### src/rtl/tone_burst_reg_bank_mc.sv
// Double-buffered multi-channel register bank for the tone burst oscillator.
// Host writes land in per-channel shadow registers. The active copy seen by
// each channel's state machine is replaced all at once, either on a commit
// or at the channel's burst boundary. The bus side has a registered response
// with an error flag, per-channel write-1-to-clear interrupt flags and a
// masked, registered irq.
module tone_burst_reg_bank_mc #(
  parameter int DATA_WIDTH = 32,
  parameter int NUM_CH     = 4,
  parameter int DUTY_MAX   = 1024,
  localparam int ADDR_WIDTH = $clog2(NUM_CH) + 3
) (
  input  logic                         clk_i,
  input  logic                         rst_ni,
  input  logic                         bus_valid_i,
  input  logic                         bus_write_i,
  input  logic [ADDR_WIDTH-1:0]        bus_addr_i,
  input  logic [DATA_WIDTH-1:0]        bus_wdata_i,
  input  logic [DATA_WIDTH/8-1:0]      bus_wstrb_i,
  output logic [DATA_WIDTH-1:0]        bus_rdata_o,
  output logic                         bus_rvalid_o,
  output logic                         bus_err_o,
  output logic [NUM_CH*DATA_WIDTH-1:0] ch_pulse_count_o,
  output logic [NUM_CH*DATA_WIDTH-1:0] ch_burst_count_o,
  output logic [NUM_CH*DATA_WIDTH-1:0] ch_duty_o,
  output logic [NUM_CH*DATA_WIDTH-1:0] ch_ibd_o,
  output logic [NUM_CH*DATA_WIDTH-1:0] ch_period_o,
  output logic [NUM_CH-1:0]            ch_enable_o,
  output logic [NUM_CH-1:0]            ch_trigger_o,
  input  logic [NUM_CH*DATA_WIDTH-1:0] ch_status_in_i,
  input  logic [NUM_CH-1:0]            ch_boundary_i,
  input  logic [NUM_CH-1:0]            ch_burst_done_i,
  input  logic [NUM_CH-1:0]            ch_seq_done_i,
  output logic                         irq_o
);

  localparam int DW   = DATA_WIDTH;
  localparam int NB   = DATA_WIDTH / 8;
  localparam int CHW  = (NUM_CH > 1) ? $clog2(NUM_CH) : 1;
  // Shadowed registers, stored at index reg_idx-1:
  // 0 PULSE_CNT, 1 BURST_CNT, 2 DUTY, 3 IBD, 4 PERIOD.
  localparam int NREG = 5;

  logic [DW-1:0] shadow_q [NUM_CH][NREG];
  logic [DW-1:0] shadow_d [NUM_CH][NREG];
  logic [DW-1:0] active_q [NUM_CH][NREG];
  logic [DW-1:0] active_d [NUM_CH][NREG];
  logic [1:0]    mask_q   [NUM_CH];
  logic [1:0]    mask_d   [NUM_CH];
  logic [1:0]    flags_q  [NUM_CH];
  logic [1:0]    flags_d  [NUM_CH];
  logic [NUM_CH-1:0] enable_q, enable_d;
  logic [NUM_CH-1:0] trigger_q, trigger_d;
  logic [NUM_CH-1:0] pending_q, pending_d;
  logic              irq_q, irq_d;
  logic              rvalid_q;
  logic              err_q, err_d;
  logic [DW-1:0]     rdata_q, rdata_d;

  logic [2:0]     regIdx;
  logic [CHW-1:0] chIdx;
  logic           wrAccess;
  logic [DW-1:0]  statusCh [NUM_CH];

  assign regIdx   = bus_addr_i[2:0];
  assign wrAccess = bus_valid_i & bus_write_i;

  if (NUM_CH > 1) begin : gChSel
    assign chIdx = bus_addr_i[ADDR_WIDTH-1:3];
  end else begin : gChOne
    assign chIdx = '0;
  end

  // Reset values of the shadowed registers, in storage order.
  function automatic logic [DW-1:0] regDefault(input int r);
    case (r)
      0:       return DW'(10);
      1:       return DW'(5);
      2:       return DW'(512);
      3:       return DW'(1000);
      default: return DW'(100);
    endcase
  endfunction

  // Replace only the byte lanes whose strobe is set.
  function automatic logic [DW-1:0] byteMerge(input logic [DW-1:0] oldVal,
                                              input logic [DW-1:0] newVal,
                                              input logic [NB-1:0] strb);
    logic [DW-1:0] res;
    res = oldVal;
    for (int b = 0; b < NB; b++) begin
      if (strb[b]) res[b*8 +: 8] = newVal[b*8 +: 8];
    end
    return res;
  endfunction

  // Duty is clamped to the ceiling; counts and period of zero would stall
  // the oscillator, so they are stored as one.
  function automatic logic [DW-1:0] sanitize(input int r, input logic [DW-1:0] v);
    if (r == 2 && v > DW'(DUTY_MAX)) return DW'(DUTY_MAX);
    if ((r == 0 || r == 1 || r == 4) && v == '0) return DW'(1);
    return v;
  endfunction

  // CTRL as seen by the host: trigger and commit are actions and read back 0.
  function automatic logic [DW-1:0] ctrlWord(input logic en, input logic [1:0] m);
    logic [DW-1:0] w;
    w      = '0;
    w[0]   = en;
    w[9:8] = m;
    return w;
  endfunction

  for (genvar c = 0; c < NUM_CH; c++) begin : gChan
    assign statusCh[c]                    = ch_status_in_i[c*DW +: DW];
    assign ch_pulse_count_o[c*DW +: DW]   = active_q[c][0];
    assign ch_burst_count_o[c*DW +: DW]   = active_q[c][1];
    assign ch_duty_o[c*DW +: DW]          = active_q[c][2];
    assign ch_ibd_o[c*DW +: DW]           = active_q[c][3];
    assign ch_period_o[c*DW +: DW]        = active_q[c][4];
  end

  // Next state of every channel: host writes, event flags, and shadow->active copy.
  always_comb begin : nextState
    logic          wrHit;
    logic          doCommit;
    logic [1:0]    clearBits;
    logic [DW-1:0] merged;
    shadow_d  = shadow_q;
    active_d  = active_q;
    mask_d    = mask_q;
    flags_d   = flags_q;
    enable_d  = enable_q;
    pending_d = pending_q;
    trigger_d = '0;
    irq_d     = 1'b0;
    wrHit     = 1'b0;
    doCommit  = 1'b0;
    clearBits = 2'b00;
    merged    = '0;
    for (int c = 0; c < NUM_CH; c++) begin
      wrHit     = wrAccess && (chIdx == CHW'(c));
      doCommit  = 1'b0;
      clearBits = 2'b00;
      merged    = '0;
      if (wrHit) begin
        if (regIdx == 3'd0) begin
          merged       = byteMerge(ctrlWord(enable_q[c], mask_q[c]), bus_wdata_i, bus_wstrb_i);
          enable_d[c]  = merged[0];
          trigger_d[c] = merged[1];
          doCommit     = merged[2];
          mask_d[c]    = merged[9:8];
        end else if (regIdx == 3'd7) begin
          merged    = byteMerge('0, bus_wdata_i, bus_wstrb_i);
          clearBits = merged[1:0];
        end else if (|bus_wstrb_i) begin
          for (int r = 0; r < NREG; r++) begin
            if (regIdx == 3'(r + 1)) begin
              merged         = byteMerge(shadow_q[c][r], bus_wdata_i, bus_wstrb_i);
              shadow_d[c][r] = sanitize(r, merged);
              pending_d[c]   = 1'b1;
            end
          end
        end
      end
      flags_d[c] = (flags_q[c] & ~clearBits) | {ch_seq_done_i[c], ch_burst_done_i[c]};
      if (doCommit || (pending_q[c] && ch_boundary_i[c])) begin
        active_d[c]  = shadow_d[c];
        pending_d[c] = 1'b0;
      end
      irq_d = irq_d | (|(flags_d[c] & mask_d[c]));
    end
  end

  // Response payload for the current access: read mux or STATUS-write error.
  always_comb begin
    rdata_d = '0;
    err_d   = 1'b0;
    if (bus_valid_i) begin
      if (bus_write_i) begin
        err_d = (regIdx == 3'd6);
      end else begin
        case (regIdx)
          3'd0:    rdata_d = ctrlWord(enable_q[chIdx], mask_q[chIdx]);
          3'd6:    rdata_d = statusCh[chIdx];
          3'd7:    rdata_d = DW'(flags_q[chIdx]);
          default: begin
            for (int r = 0; r < NREG; r++) begin
              if (regIdx == 3'(r + 1)) rdata_d = shadow_q[chIdx][r];
            end
          end
        endcase
      end
    end
  end

  // Register bank state; reset restores every channel's defaults at once.
  always_ff @(posedge clk_i or negedge rst_ni) begin
    if (!rst_ni) begin
      for (int c = 0; c < NUM_CH; c++) begin
        for (int r = 0; r < NREG; r++) begin
          shadow_q[c][r] <= regDefault(r);
          active_q[c][r] <= regDefault(r);
        end
        mask_q[c]  <= 2'b00;
        flags_q[c] <= 2'b00;
      end
      enable_q  <= '0;
      trigger_q <= '0;
      pending_q <= '0;
      irq_q     <= 1'b0;
    end else begin
      shadow_q  <= shadow_d;
      active_q  <= active_d;
      mask_q    <= mask_d;
      flags_q   <= flags_d;
      enable_q  <= enable_d;
      trigger_q <= trigger_d;
      pending_q <= pending_d;
      irq_q     <= irq_d;
    end
  end

  // Bus response one cycle after each access; reset drops anything in flight.
  always_ff @(posedge clk_i or negedge rst_ni) begin
    if (!rst_ni) begin
      rvalid_q <= 1'b0;
      err_q    <= 1'b0;
      rdata_q  <= '0;
    end else begin
      rvalid_q <= bus_valid_i;
      err_q    <= err_d;
      if (bus_valid_i) rdata_q <= rdata_d;
    end
  end

  assign bus_rdata_o  = rdata_q;
  assign bus_rvalid_o = rvalid_q;
  assign bus_err_o    = err_q;
  assign ch_enable_o  = enable_q;
  assign ch_trigger_o = trigger_q;
  assign irq_o        = irq_q;

endmodule

### config.mk
export PLATFORM = asap7
export DESIGN_NAME = tone_burst_reg_bank_mc
export DESIGN_NICKNAME = d
export VERILOG_FILES = /design/src/rtl/tone_burst_reg_bank_mc.sv
export SDC_FILE = /design/constraint.sdc
export NUM_CORES = 2
export LEC_CHECK = 0
export ABC_AREA = 1
export ABC_CLOCK_PERIOD_IN_PS = 320
export CAP_MARGIN = 20
export CORE_ASPECT_RATIO = 0.6
export CORE_MARGIN = 1
export CORE_UTILIZATION = 24
export CORNER = BC
export CTS_CLUSTER_SIZE = 10
export DETAILED_ROUTE_END_ITERATION = 10
export DONT_BUFFER_PORTS = 1
export GPL_TIMING_DRIVEN = 0
export HOLD_SLACK_MARGIN = 8.0
export PLACE_DENSITY = 0.39
export SYNTH_ARGS = -nofsm -noshare
export SYNTH_HDL_FRONTEND = slang
export SYNTH_SLANG_ARGS = --single-unit
### constraint.sdc
# times in ps, capacitances in fF
create_clock -name clk_i -period 320 [get_ports clk_i]
set_input_delay 48 -clock clk_i [delete_from_list [all_inputs] [get_ports clk_i]]
set_output_delay 48 -clock clk_i [all_outputs]
set_load 5 [all_outputs]
# Word level (Yosys, flattened, before mapping)

Index checks and enable logic that the tools add are counted.

Logic and storage cells: 799
Input port bits: 185
Register bits after elaboration: 1343
Output and inout bits: 683

Bitwise logic cells: 21
Magnitude comparators: 6
Mux-type cells: 642
Equal/unequal tests: 18
Reduce and logical (&&, ||, !) cells: 51

Operator list:

| kind                   | number |
|---|---|
| $mux W8                | 400 |
| $mux W160              | 18 |
| $mux W32               | 60 |
| $logic_not A32 Y1      | 12 |
| $bmux W160 S2          | 1 |
| $mux W1                | 131 |
| $gt A32 B11 Y1 const B | 4 |
| $pmux W32 S3           | 1 |
| $bmux W32 S2           | 1 |
| $mux W2                | 23 |
| $reduce_bool A6 Y1     | 4 |
| $reduce_and A5 Y1      | 4 |
| $and A2 B2 Y2          | 8 |
| $reduce_bool A2 Y1     | 8 |
| $eq A3 B3 Y1 const B   | 4 |
| $mux W3                | 4 |
| $ne A2 B1 Y1 const B   | 6 |
| $reduce_and A3 Y1      | 4 |
| $bmux W2 S2            | 2 |
| $logic_and A1 B1 Y1    | 8 |
| $not A2 Y2             | 4 |
| $or A2 B2 Y2           | 4 |
| $reduce_or A2 Y1       | 4 |
| $eq A3 B2 Y1 const B   | 2 |
| 14 further kinds       | 21 |

# Depth between registers and ports, before layout

Depth in word-level cells: 19
Mapped depth: 13
Gate-level depth less buffers: 11

# Worst setup path after synthesis

Ideal clock, no wire load.

Path type: input port to flip-flop
Start: in bus_valid_i
End: reg pending_q[2]
Cell stages on the path: 11
Slack: 80.2 ps
Library setup time: 14.6 ps
Data required time: 305.4 ps
Data arrival time: 225.1 ps
Path buffers: 4
Cell sequence: BUFx6f -> NAND2x2 -> INVx2 -> NAND2x2 -> INVx3 -> AO32x1 -> BUFx3 -> BUFx3 -> BUFx4f -> INVx1 -> OA21x2

Longest elaborated chain between the ends: 6
Elaborated cells between the ends (all ways): 11
Those cells by class: eq/ne: 2; mux: 2; bitwise: 1; reduce/logical: 6

Ends and longest elaborated chain:

| element                                              | line | text |
|---|---|---|
| start, declared                                      | 15   | `input logic bus_valid_i,` |
| $and A1 B1 Y1 (*)                                    | 66   | `assign wrAccess = bus_valid_i & bus_write_i;` |
| $logic_and A1 B1 Y1 (*)                              | 142  | `wrHit = wrAccess && (chIdx == CHW'(c));` |
| $mux W1                                              | 146  | `if (wrHit) begin` |
| $logic_or A1 B1 Y1                                   | 167  | `if (doCommit \|\| (pending_q[c] && ch_boundary_i[c])) begin` |
| $reduce_bool A6 Y1 (no line) (tied with other cells) | n/a  |  |
| $reduce_and A5 Y1 (no line)                          | n/a  |  |
| end signal, assigned                                 | 219  | `pending_q <= pending_d;` |
| end, declared                                        | 54   | `logic [NUM_CH-1:0] pending_q, pending_d;` |

Mark *: on every way between the ends. The rest lies on a longest branch, timed or not.
A chain may end at the register's enable or synchronous reset.

# Final worst setup path

Start: in bus_addr_i[0]
End: reg active_q (netlist bit ch_pulse_count_o[62])

Longest elaborated chain between the ends: 6
Elaborated cells between the ends (all ways): 11
Those cells by class: eq/ne: 2; mux: 7; reduce/logical: 2

Ends and longest elaborated chain:

| element                       | line | text |
|---|---|---|
| start, declared               | 17   | `input logic [ADDR_WIDTH-1:0] bus_addr_i,` |
| $eq A3 B1 Y1                  | 158  | `if (regIdx == 3'(r + 1)) begin` |
| $mux W32                      | 158  |  |
| $mux W160                     | 156  | `end else if (\|bus_wstrb_i) begin` |
| $mux W160                     | 153  | `end else if (regIdx == 3'd7) begin` |
| $mux W160                     | 147  | `if (regIdx == 3'd0) begin` |
| $mux W160                     | 146  |  |
| end signal, assigned by index | 203  | `active_q[c][r] <= regDefault(r);` |
| end signal, assigned          | 214  | `active_q <= active_d;` |
| end, declared                 | 46   | `logic [DW-1:0] active_q [NUM_CH][NREG];` |

Parallel ways exist; a longest one is shown, timed or not.

==> results.cfg <==
[critical_path]
arrival_ps = 422
worst_ep_required_time_ps = 418
kind_of_critical_path = in2reg
cpMaxStageDelayCell = NOR2x1_ASAP7_75t_R
critical_path_peak_fanout = 10
cp-end-kind = flip-flop
cp_cell_sequence = BUFx2 > BUFx2 > BUFx2 > BUFx2 > NOR2x2 > BUFx2 > NAND2x2 > NOR2x1 > AO32x1 > BUFx2 > BUFx2 > BUFx3 > BUFx2 > AO21x1
cp_startpoint_kind = input pin
worst_path_most_repeated_cell = BUFx2_ASAP7_75t_R
reg2reg_setup_slack_ps = 45
critical-path-max-stage-delay_ps = 46

[final_layout]
final.fill_count = 20400
drive_above_1_share_pct = 22.2
finalNetCount = 10100
antenna_cells = 0
area_overhead_vs_synth_pct = 20.0
most-common-layout-cells = INVx1_ASAP7_75t_R, DFFASRHQNx1_ASAP7_75t_R, TIEHIx1_ASAP7_75t_R
layout.cell_area.non_filler_um2 = 1260
post-route-util_pct = 28.9
layout.cells.most_common = INVx1_ASAP7_75t_R

[global_route]
grt_use_total_pct = 14.2
grt_first_pass_wirelength_mm = 71.2
grt_pass1_vias = 71900
maximum_number_of_pins_on_one_net_before_global_route_repair = 205
grt_overflow = 0

[synth]
post_synth_num_cell_types = 38
netlist_instances = 7681
synth.area.top_cells = DFFASRHQNx1_ASAP7_75t_R, NOR2x1_ASAP7_75t_R, AO21x1_ASAP7_75t_R
ys_ff_latch = 1343
yosys_warnings = 1
avgSynthCellArea_um2 = 0.136
yosys.area.top_type = DFFASRHQNx1_ASAP7_75t_R
synth_sequential_area_ratio_pct = 48.6
yosysTopAreaCellShare_pct = 48.6
netlist_area_um2 = 1050

[place]
place.detailed.hpwl_mm = 44.8
post_dp_cell_area_um2 = 1130
place.port_buffers = 0
place_worst_setup_slack_ps = -138
gp_congestion = 0.649

[detailed_routing]
wl_per_cell_um = 5.46
route.vias.total = 91200
number_of_design_rule_violations_left_by_the_first_detailed_router_iteration = 1928
post-route-drc-count = 0
antenna_left = 0
wirelength_mm = 57.7
routed_via_density = 8.63
firstDrtPassIters = 4

[status]
violations = setup timing
run_status = finished with violations

[floorplan]
chipHeight_um = 53.2
starting_density_of_the_core_pct = 24.1
floorplan.die_area_um2 = 4640
coreArea_um2 = 4350
io-pin-count = 868
dieWidth_um = 87.3
placement_rows = 189

[sta]
rsz_0062_raised_after_global_routing = false
max_freq_ghz = 3.08
finalWorstPathRequiredPeriod_ps = 325
timing.final.setup_violations = 5
tightestPinTransition_ps = 316
worst_slew_margin_rel_pct = 1.32
fin_skew_ps = 15.6
hold_viol_final = 0
finalWorstSetupSlack_ps = -4.87
min_period_over_period_pct = 102
maxSlewViolCount = 0

[clock_network]
htree_num_levels = 4
worstSkewPairLatency_ps = 116
clk_pin_slew_worst_paths_ps = 11
clockBufferDepth = 4
tritoncts_num_sinks = 1343
cts_buffers = 160
cts_root_buf = BUFx24_ASAP7_75t_R
cts_tree = built

[flow_run]
drv.max_cap_violation_count = 0

[power]
ir_drop_v = 0.00727
cellPowerDensity_nw_per_um2 = 23200
power_leakage_nw = 627

[hold_path]
hold_class = in2async
-- synth_stat cells (all sizes together) --
cell,count
AOI21,120
TIEHI,1
NOR2,1236
OR4,1
OA21,497
NOR3,41
INV,1438
BUF,458
OR3,4
AOI211,4
AND4,5
OAI21,322
AO32,4
OR2,2
OA22,34
AOI22,45
AND2,182
AND3,32
NAND3,29
NAND2,573
DFFASRHQN,1343
AO22,293
OAI22,54
AO21,963
-- per-stage QoR --
stage	power, mW	instances	TNS, ps	hold slack (ps)
floorplan	16.9	9023	0	22.2
global placement	19.5	9687	-682610	38.2
detailed placement	19.3	9696	-32338	38.2
CTS	29.2	10600	0	8.00
global route	30.0	10600	0	25.5
finish	29.2	10600	-22.9	25.8
-- cells by family (layout without fill, tap and decap cells) --
kind of cell	count (synthesis)	after routing	synth area share [%]
AOI/OAI and AO/OA	2336	2336	23.5
and+or+nand+nor	2105	2105	18.4
buffers and inverters	1896	2780	9.57
DFF	1343	1343	48.6
other	1	1343	0.00417
-- routing by layer --
| metal | routed length (um) | track usage, % | share of wire [%] | up-vias |
|---|---|---|---|---|
| M5 | 2340 | 3.46 | 4.1 | 40 |
| M3 | 24000 | 24.9 | 42 | 8402 |
| M2 | 22000 | 32.4 | 38 | 54200 |
| M4 | 9160 | 9.65 | 16 | 1348 |
| M1 | - | - | - | 27100 |
| M7 | 36 | 0.0591 | 0.062 | - |
| M6 | 179 | 0.397 | 0.31 | 8 |
-- worst paths after layout --
kind	start	endpoint	cells after the start
hold reg to reg	shadow_q[414]	shadow_q[414]	1
setup / recovery	bus_addr_i[0]	ch_pulse_count_o[62]	14
setup reg to reg	pending_q[1]	ch_pulse_count_o[62]	7
max in group asynchronous	rst_ni	ch_duty_o[73]	9
min in group clk_i	ch_status_in_i[74]	bus_rdata_o[10]	10
hold / removal	rst_ni	shadow_q[452]	6
-- final cells by class --
cell class                 instances  area (um2)  area share (%)
sequential                      1343         509            40.5
buffer                           458        36.7            2.92
tap                              664        19.4            1.54
multi-input combinational       4441         439            34.9
clock inverter                     8        1.76           0.140
clock buffer                     161        70.4            5.60
tie                             1343        58.7            4.67
inverter                        1438        63.6            5.06
timing repair buffer             715        59.4            4.72
-- flip-flops by register name (all words and copies together) (netlist names), 4 cells and up --
register and cells:
ch_period_o 128, ch_pulse_count_o 128, bus_rdata_o 32, shadow_q 640
ch_trigger_o 4, pending_q 4, mask_q 8, ch_burst_count_o 128
flags_q 8, ch_enable_o 4, ch_ibd_o 128, ch_duty_o 128
-- critical path: cells and delay by family --
family | cells | cell delay (ps)
buffers and inverters | 9 | 190
AOI/OAI and AO/OA | 2 | 59
and+or+nand+nor | 3 | 79
-- timing repair --
item | 4_1_cts | 5_1_grt
hold buffers | 692 | 0
setup buffers | 0 | 2
endpoints found under the hold margin | 1093 | 0
cloned | 2 | 1
endpoints found under the setup margin | 13 | 10
-- where the power goes --
group          internal [mW]  switching [mW]  leakage, nW  total, mW
Sequential              7.96            1.45          152       9.41
Combinational           3.12            6.95          400       10.1
Clock                   6.72            2.95         74.8       9.68
Total                   17.8            11.4          627       29.2
Power figures use the tool's default switching activity.
